==> config.mk <==
export PLATFORM = asap7
export DESIGN_NAME = modq_prod_gen
export DESIGN_NICKNAME = d
export VERILOG_FILES = /design/src/rtl/modq_pkg.sv /design/src/rtl/modq_shift_add_step.sv /design/src/rtl/modq_prod_gen.sv
export SDC_FILE = /design/constraint.sdc
export NUM_CORES = 1
export LEC_CHECK = 0
export CAP_MARGIN = 40
export CORE_ASPECT_RATIO = 1.1
export CORE_MARGIN = 0.5
export CORE_UTILIZATION = 60
export CORNER = WC
export DETAILED_ROUTE_END_ITERATION = 8
export DONT_BUFFER_PORTS = 1
export GPL_TIMING_DRIVEN = 0
export PLACE_DENSITY_LB_ADDON = 0.25
export RECOVER_POWER = 25
export SLEW_MARGIN = 0
export SYNTH_ARGS = -nofsm -noshare
export SYNTH_HDL_FRONTEND = slang
export SYNTH_SLANG_ARGS = --single-unit
==> constraint.sdc <==
# times in ps, capacitances in fF
create_clock -name clock -period 1610 [get_ports clock]
set_input_delay 161 -clock clock [delete_from_list [all_inputs] [get_ports clock]]
set_output_delay 161 -clock clock [all_outputs]
set_load 1 [all_outputs]
==> src/rtl/modq_pkg.sv <==
// Shared constants and FSM state encoding for the mod-Q product generator.
package modq_pkg;

  localparam int MODQ_Q = 3329;
  localparam int MODQ_N = 25;
  localparam int MODQ_W = 12;

  typedef enum logic [1:0] {
    IDLE = 2'b00,
    MUL  = 2'b01,
    SEND = 2'b10
  } state_t;

endpackage

==> src/rtl/modq_shift_add_step.sv <==
// One shift-add multiply step: conditionally add the shifted multiplicand, then shift it left.
module modq_shift_add_step #(
  parameter int W = 12
) (
  input  logic [2*W-1:0] acc,
  input  logic [2*W-1:0] mcand,
  input  logic           mplier_lsb,
  output logic [2*W-1:0] acc_next,
  output logic [2*W-1:0] mcand_next
);

  assign acc_next   = mplier_lsb ? (acc + mcand) : acc;
  assign mcand_next = {mcand[2*W-2:0], 1'b0};

endmodule

==> src/rtl/modq_prod_gen.sv <==
// Sequential W-cycle shift-add multiplier feeding a mod-Q reducer over a start/ack handshake.
// Optional MODQ_NEG_EN adds neg_in, which makes prod_out the two's-complement negation of the product.
module modq_prod_gen
  import modq_pkg::*;
#(
  parameter int n = MODQ_N,
  parameter int W = MODQ_W,
  parameter int Q = MODQ_Q
) (
  input  logic         clock,
  input  logic         reset,
  input  logic [W-1:0] a_in,
  input  logic [W-1:0] b_in,
  input  logic         in_valid,
`ifdef MODQ_NEG_EN
  input  logic         neg_in,
`endif
  output logic         in_ready,
  output logic [n-1:0] prod_out,
  output logic         start,
  input  logic         ack,
  output logic [1:0]   dbg_state
);

  // Handshakes: an operand pair is taken on an edge where in_valid && in_ready;
  // start holds with a stable prod_out until an edge samples ack, then drops.

  if (2 * W > n) begin : g_width_chk
    $error("modq_prod_gen: product word n narrower than 2*W");
  end
  if (Q >= (1 << W)) begin : g_q_chk
    $error("modq_prod_gen: modulus Q does not fit in W bits");
  end

  state_t         state;
  state_t         next_state;
  logic [3:0]     cnt;
  logic [2*W-1:0] acc;
  logic [2*W-1:0] mcand;
  logic [W-1:0]   mplier;
  logic [2*W-1:0] acc_next;
  logic [2*W-1:0] mcand_next;
  logic [n-1:0]   prod_ext;
  logic [n-1:0]   result;
  logic           last_step;

  modq_shift_add_step #(.W(W)) u_step (
    .acc        (acc),
    .mcand      (mcand),
    .mplier_lsb (mplier[0]),
    .acc_next   (acc_next),
    .mcand_next (mcand_next)
  );

  assign last_step = (cnt == 4'(W - 1));
  assign prod_ext  = n'(acc_next);

`ifdef MODQ_NEG_EN
  logic neg_reg;
  assign result = neg_reg ? (~prod_ext + n'(1)) : prod_ext;
`else
  assign result = prod_ext;
`endif

  always_ff @(posedge clock or posedge reset) begin
    if (reset) begin
      state <= IDLE;
    end else begin
      state <= next_state;
    end
  end

  always_comb begin
    next_state = state;
    in_ready   = 1'b0;
    case (state)
      IDLE: begin
        in_ready = 1'b1;
        if (in_valid) next_state = MUL;
      end
      MUL: begin
        if (last_step) next_state = SEND;
      end
      SEND: begin
        if (ack) next_state = IDLE;
      end
      default: next_state = IDLE;
    endcase
  end

  assign dbg_state = state;

  always_ff @(posedge clock or posedge reset) begin
    if (reset) begin
      acc      <= '0;
      mcand    <= '0;
      mplier   <= '0;
      cnt      <= '0;
      prod_out <= '0;
      start    <= 1'b0;
`ifdef MODQ_NEG_EN
      neg_reg  <= 1'b0;
`endif
    end else begin
      case (state)
        IDLE: begin
          if (in_valid) begin
            acc     <= '0;
            mcand   <= {{W{1'b0}}, a_in};
            mplier  <= b_in;
            cnt     <= '0;
`ifdef MODQ_NEG_EN
            neg_reg <= neg_in;
`endif
          end
        end
        MUL: begin
          acc    <= acc_next;
          mcand  <= mcand_next;
          mplier <= {1'b0, mplier[W-1:1]};
          cnt    <= cnt + 4'd1;
          if (last_step) begin
            prod_out <= result;
            start    <= 1'b1;
          end
        end
        SEND: begin
          if (ack) start <= 1'b0;
        end
        default: start <= 1'b0;
      endcase
    end
  end

endmodule

==> impl_metrics.yaml, run 1 <==
sta:
  setup-violations-final: 0
  setup_tns_ps: 0
  final_max_slew_viol_count: 0
  max_freq_mhz: 1510
  period_minus_slack_ps: 663
  worstMarginPinSlew_ps: 309
  fin_crit_sh_pct: 41.2
  hold_violations: 0
  fin_worst_skew_ps: 7.38
  relSlewSlack_pct: 3.59
  rsz0062_at_grt: "false"
placed_design:
  hpwl_um: 1510
  dp_cells: 926
  io_buffers: 0
  placed_cell_area_um2: 106
  gp_congestion: 0.564
clock_network:
  cts_sinks: 91
  cts_buffer_depth: 2
  hold_buffers: 0
  cts_tree: "done"
  postCtsSetupBuffers: 0
  clk_pin_slew_ps: 42
  clock-root-buffer: "BUFx4"
  cts_made_buffers: 9
  clock_latency_ps: 98
  ctsResizeCount: 0
  cts.htree.levels: 3
floorplanning:
  core_area_um2: 161
  start_util_pct: 61.2
  die_h_um: 14.4
  die_w_um: 13.2
  io_pins: 57
  die_area_um2: 190
  row_count: 49
route:
  post_drt_wl_per_cell_um: 2.14
  remaining_drc_errors: 0
  drtPass1Iterations: 4
  drt_iter0_drc: 220
  wl_um: 2020
  vias: 7108
  viasPerCell: 7.55
  wl_m4_um: 200
  wl_m2_um: 692
  m3_length_um: 1080
  antenna_left: 0
logic_synthesis:
  yosysWarnings: 1
  synth-seq-cells: 91
  synthTopCellsByCount: "DFFASRHQNx1 (91), INVx1 (74), BUFx2 (65), AO21x1 (60), OA21x2 (41)"
  ys_top_cells_by_area: "DFFASRHQNx1 (35%), AO21x1 (5.3%), BUFx2 (4.8%), XNOR2x2 (4.4%), OA21x2 (4.3%)"
  yosys.area.top_type: "DFFASRHQNx1"
  synth_comb_area_leader: "compound AO/OA/AOI/OAI gates"
  synthFlopType: "DFFASRHQNx1"
  synth-simple-area-share_pct: 19.4
  synth.distinct_cells: 40
  synth_area_um2: 98.3
  yosysSeqAreaShare_pct: 35.1
  synth_cells: 736
  synth_fa_ha_area_share_pct: 2.61
  yosys.area_share.xor_xnor_pct: 9.20
  synth_compound_area_share_pct: 24.7
  avgSynthCellArea_um2: 0.134
  yosysMostFrequentCell: "DFFASRHQNx1"
  synth_top_area_share_pct: 35.1
  async_flop_share_pct: 100
setup_path:
  worstPathCellList: "INVx1 -> FAx1 -> MAJx2 -> OA211x2 -> OR3x1 -> OA211x2 -> BUFx2 -> XOR2x2 -> NAND2x1 -> XNOR2x2 -> OAI22x1"
  critPathCaptureType: "flip-flop"
  reg2reg_from: "mcand[1]"
  cp_data_arrival_time_ps: 725
  r2r-end: "acc[14]"
  crit_type: "flip-flop to flip-flop"
  path_max_fanout: 5
  start_kind: "flip-flop"
  rrSetupSlack_ps: 947
  cp_slowest_cell: "DFFASRHQNx1"
  cpPeakStageDelay_ps: 118
  cpMostUsedCell: "OA211x2"
  required_ps: 1672
  reg2reg_depth: 11
min_path:
  min_from: "ack"
  holdCritPathClass: "input port to flip-flop"
  min_delay_path_depth: 2
  hold-path-endpoint: "dbg_state[1]"
global_route:
  grt-ovfl-total: 0
  grt_max_degree: 38
  grt_usage_pct: 13.1
  grt_first_pass_wirelength_um: 3180
  grt_pass1_vias: 6467
run_status:
  outcome: "finished, final reports clean"
final_layout:
  multi_input_comb_area_um2: 54.9
  fin_area_um2: 107
  drive_above_1_share_pct: 35.4
  diodes: 0
  nets: 868
  area_delta_synth_final_pct: 8.93
  fin_cells: 942
  fillCellCount: 860
  register_area_um2: 34.5
flow_run:
  maxCapViolCount: 0
pwr:
  power_density_nw_per_um2: 3100
  peakVddDrop_uv: 864
  p_leak_nw: 1100
==> sequential cells by signal, summed over array words and instances (netlist names) <==
name and flops:
prod_out 24, acc 24, mcand 24, cnt 4, start 1, mplier 12, dbg_state 2
==> where the power goes <==
part / switching [mW] / internal (mW)
combinational: 0.107 / 0.0980
sequential: 0.0154 / 0.0772
clock: 0.0179 / 0.0151
total: 0.140 / 0.190
==> routing by layer <==
layer	up-vias	GRT usage (%)	share of wire (%)
M4	49	2.49	9.9
M3	495	28.7	54
M2	3986	29.3	34
M6	0	0	0
M1	2578	-	-
M7	-	0	0
M5	0	2.71	1.9
==> final cells by class <==
cell class | count | area share, %
clock inverters | 2 | 0.177
flip-flops and latches | 91 | 32.2
tie cells | 92 | 3.76
plain buffers | 73 | 5.19
clock buffers | 14 | 1.54
inverters | 74 | 3.02
repair buffers | 2 | 0.136
well taps | 98 | 2.67
multi-input cells | 496 | 51.3
==> layout by cell type, fill, tap and decap left out, types with 6 or more instances in the layout <==
cell | Yosys | layout
DFFASRHQNx1 | 91 | 91
TIEHIx1 | 1 | 91
INVx1 | 74 | 74
BUFx2 | 65 | 69
AO21x1 | 60 | 60
OA21x2 | 41 | 41
NAND2x1 | 38 | 38
AND3x1 | 36 | 36
AND2x2 | 35 | 35
NOR2x1 | 35 | 35
OR2x2 | 27 | 27
XNOR2x2 | 27 | 27
XOR2x2 | 25 | 25
OAI22x1 | 22 | 22
OR3x1 | 22 | 22
OAI21x1 | 21 | 21
MAJx2 | 18 | 18
OA211x2 | 18 | 18
OR4x1 | 13 | 13
AOI21x1 | 13 | 13
BUFx4 | 0 | 9
AO32x1 | 6 | 6
BUFx3 | 6 | 6
==> how the worst max path moves through the flow <==
stage / startpoint / endpoint / slack (ps)
global route: mcand[0] / acc[14] / 932
floorplan: mcand[0] / prod_out[22] / 995
detailed placement: mcand[1] / acc[18] / 956
CTS: mcand[0] / acc[14] / 948
global placement: reset / acc[7] / 902
finish: mcand[1] / acc[14] / 947
==> metrics by stage <==
stage / setup slack, ps / util, % / power, mW / hold slack, ps
global route: 932 / 66.6 / 0.343 / 56.9
global placement: 902 / 65.4 / 0.294 / 83.3
finish: 947 / 66.6 / 0.331 / 63.6
CTS: 948 / 66.9 / 0.331 / 42.3
detailed placement: 956 / 65.8 / 0.298 / 86.5
floorplan: 995 / - / 0.274 / 79.6
==> worst max-delay path: cells and delay by family, from the launching register on <==
family                     cells  cell delay, ps
adders and majority gates      2             108
AOI/OAI and AO/OA              3             133
buffers and inverters          2              88
and+or+nand+nor                2              68
xor gates and xnor gates       2             110
DFF                            1             118
==> cells by family (layout without fill, tap and decap cells) <==
family | Yosys count | after routing
AO/OA/AOI/OAI | 208 | 208
AND/OR/NAND/NOR | 213 | 213
buffers and inverters | 147 | 165
XOR/XNOR | 56 | 56
flip-flops | 91 | 91
adder cells (fa/ha/maj) | 19 | 19
other | 2 | 92
Power figures use the tool's default switching activity.
==> inputs of run 2 (changes only) <==
--- a/config.mk
+++ b/config.mk
@@ -8,7 +8,7 @@
 export CAP_MARGIN = 40
 export CORE_ASPECT_RATIO = 1.1
 export CORE_MARGIN = 0.5
-export CORE_UTILIZATION = 60
+export CORE_UTILIZATION = 58
 export CORNER = WC
 export DETAILED_ROUTE_END_ITERATION = 8
 export DONT_BUFFER_PORTS = 1
==> constraint.sdc (replaced) <==
# times in ps, capacitances in fF
create_clock -name clock -period 590 [get_ports clock]
set_input_delay 59 -clock clock [delete_from_list [all_inputs] [get_ports clock]]
set_output_delay 59 -clock clock [all_outputs]
set_load 1 [all_outputs]
==> impl_metrics.yaml, run 2 (synthesized netlist as in run 1, its figures left out) <==
route:
  drtPass1Iterations: 4
  remaining_drc_errors: 0
  wl_um: 2080
  viasPerCell: 7.34
  vias: 7130
  post_drt_wl_per_cell_um: 2.14
  drt_iter0_drc: 127
  antenna_left: 0
final_layout:
  final_cell_mix: "DFFASRHQNx1 (91), TIEHIx1 (91), BUFx2 (85)"
  area_delta_synth_final_pct: 11.2
  register_area_um2: 34.5
  diodes: 0
  drive_above_1_share_pct: 38.0
  multi_input_comb_area_um2: 55.0
  finalCoreUtilization_pct: 65.4
  nets: 895
  fin_cells: 971
  top_regs: "acc (24), mcand (24), prod_out (24)"
  fillCellCount: 911
clock_network:
  clk_pin_slew_ps: 42
  clock-root-buffer: "BUFx4"
  cts_buffer_depth: 2
  cts_sinks: 91
  cts_made_buffers: 9
  clock_latency_ps: 98
  cts.htree.levels: 3
  cts_tree: "done"
sta:
  max_freq_mhz: 1640
  final_max_slew_viol_count: 0
  relSlewSlack_pct: 11.7
  setup-violations-final: 6
  hold_violations: 0
  worstMarginPinSlew_ps: 282
  layout_setup_ws_ps: -18.4
  fin_worst_skew_ps: 6.99
  period_minus_slack_ps: 608
  fin_crit_sh_pct: 103
  rsz0062_at_grt: "true"
  setup_tns_ps: -38.6
setup_path:
  path_max_fanout: 3
  cp_data_arrival_time_ps: 700
  critical_path.top_delay_family: "compound AO/OA/AOI/OAI gates"
  cpPeakStageDelay_ps: 109
  required_ps: 682
  crit_type: "flip-flop to flip-flop"
  cpMostUsedCell: "OA211x2"
  critPathBufInv: 0
  cp_slowest_cell: "DFFASRHQNx1"
  start_kind: "flip-flop"
  worstPathCellList: "NOR2x1 -> FAx1 -> MAJx2 -> OA211x2 -> OR4x1 -> AND2x2 -> OA211x2 -> XNOR2x1 -> OA211x2 -> AO221x1"
  critPathCaptureType: "flip-flop"
placed_design:
  io_buffers: 0
  hpwl_um: 1540
  dp_cells: 928
  dpl_worst_slack_ps: -63.5
  gp_congestion: 0.572
floorplanning:
  die_area_um2: 197
  core_area_um2: 167
  start_util_pct: 58.9
  io_pins: 57
  row_count: 50
  die_h_um: 14.7
  die_w_um: 13.4
global_route:
  grt_usage_pct: 13.4
  grt_first_pass_wirelength_um: 3300
  grt_pass1_vias: 6675
  grt_max_degree: 40
  grt-ovfl-total: 0
flow_run:
  maxCapViolCount: 0
min_path:
  holdCritPathClass: "input port to flip-flop"
pwr:
  p_total_mw: 0.915
  p_leak_nw: 1150
  power_density_nw_per_um2: 8380
  peakVddDrop_uv: 2390
run_status:
  violations: "negative setup slack"
  outcome: "finished with violations"
-- run 2: final timing paths --
path,from,end,slack [ps],depth (start not counted)
worst min register to register,prod_out[17],prod_out[17],85,1
min in group asynchronous,reset,prod_out[12],60,4
worst max register to register,acc[0],acc[16],-18,10
worst max-delay path,acc[0],acc[16],-18,10
worst min-delay path,a_in[1],mcand[1],9,3
max in group asynchronous,reset,mplier[3],423,4
-- run 2: cell type report --
cell class                      instances  share of cell area, %
Multi-Input combinational cell        496                   50.3
Inverter                               74                   2.98
Timing Repair Buffer                   31                   2.18
Clock inverter                          4                  0.347
Tie cell                               92                   3.68
Tap cell                              100                   2.67
Buffer                                 71                   4.91
Sequential cell                        91                   31.6
Clock buffer                           12                   1.35
-- run 2: what timing repair did --
| item | CTS | global route |
|---|---|---|
| gates cloned | 0 | 0 |
| pin swaps | 19 | 17 |
| resized for setup | 2 | 6 |
| setup endpoints to repair | 20 | 17 |
| setup buffers | 19 | 3 |
| hold buffers | 7 | 0 |
| endpoints found under the hold margin | 24 | 0 |
-- run 2: tightest hold or removal path, stage by stage --
cell and delay (ps):
AND3x1 18, OA21x2 34, AO21x1 25
-- run 2: through the flow --
step	area [um2]	hold slack [ps]
finish	109	9.41
CTS	110	5.75
detailed placement	106	55.5
global route	109	1.34
floorplan	102	70.0
global placement	105	70.6
-- run 2: report_power, final --
part / internal, mW / total, mW / switching (mW) / leakage, nW
Combinational: 0.274 / 0.575 / 0.300 / 920
Sequential: 0.210 / 0.250 / 0.0391 / 194
Clock: 0.0391 / 0.0904 / 0.0512 / 32.1
-- run 2: routing by layer --
metal	vias to the layer above	track usage, %	wire length [um]
M7	-	0	0
M6	0	0	0
M5	0	4.29	71
M4	70	2.12	200
M3	525	28.6	1080
M2	3904	30.4	726
M1	2631	-	-
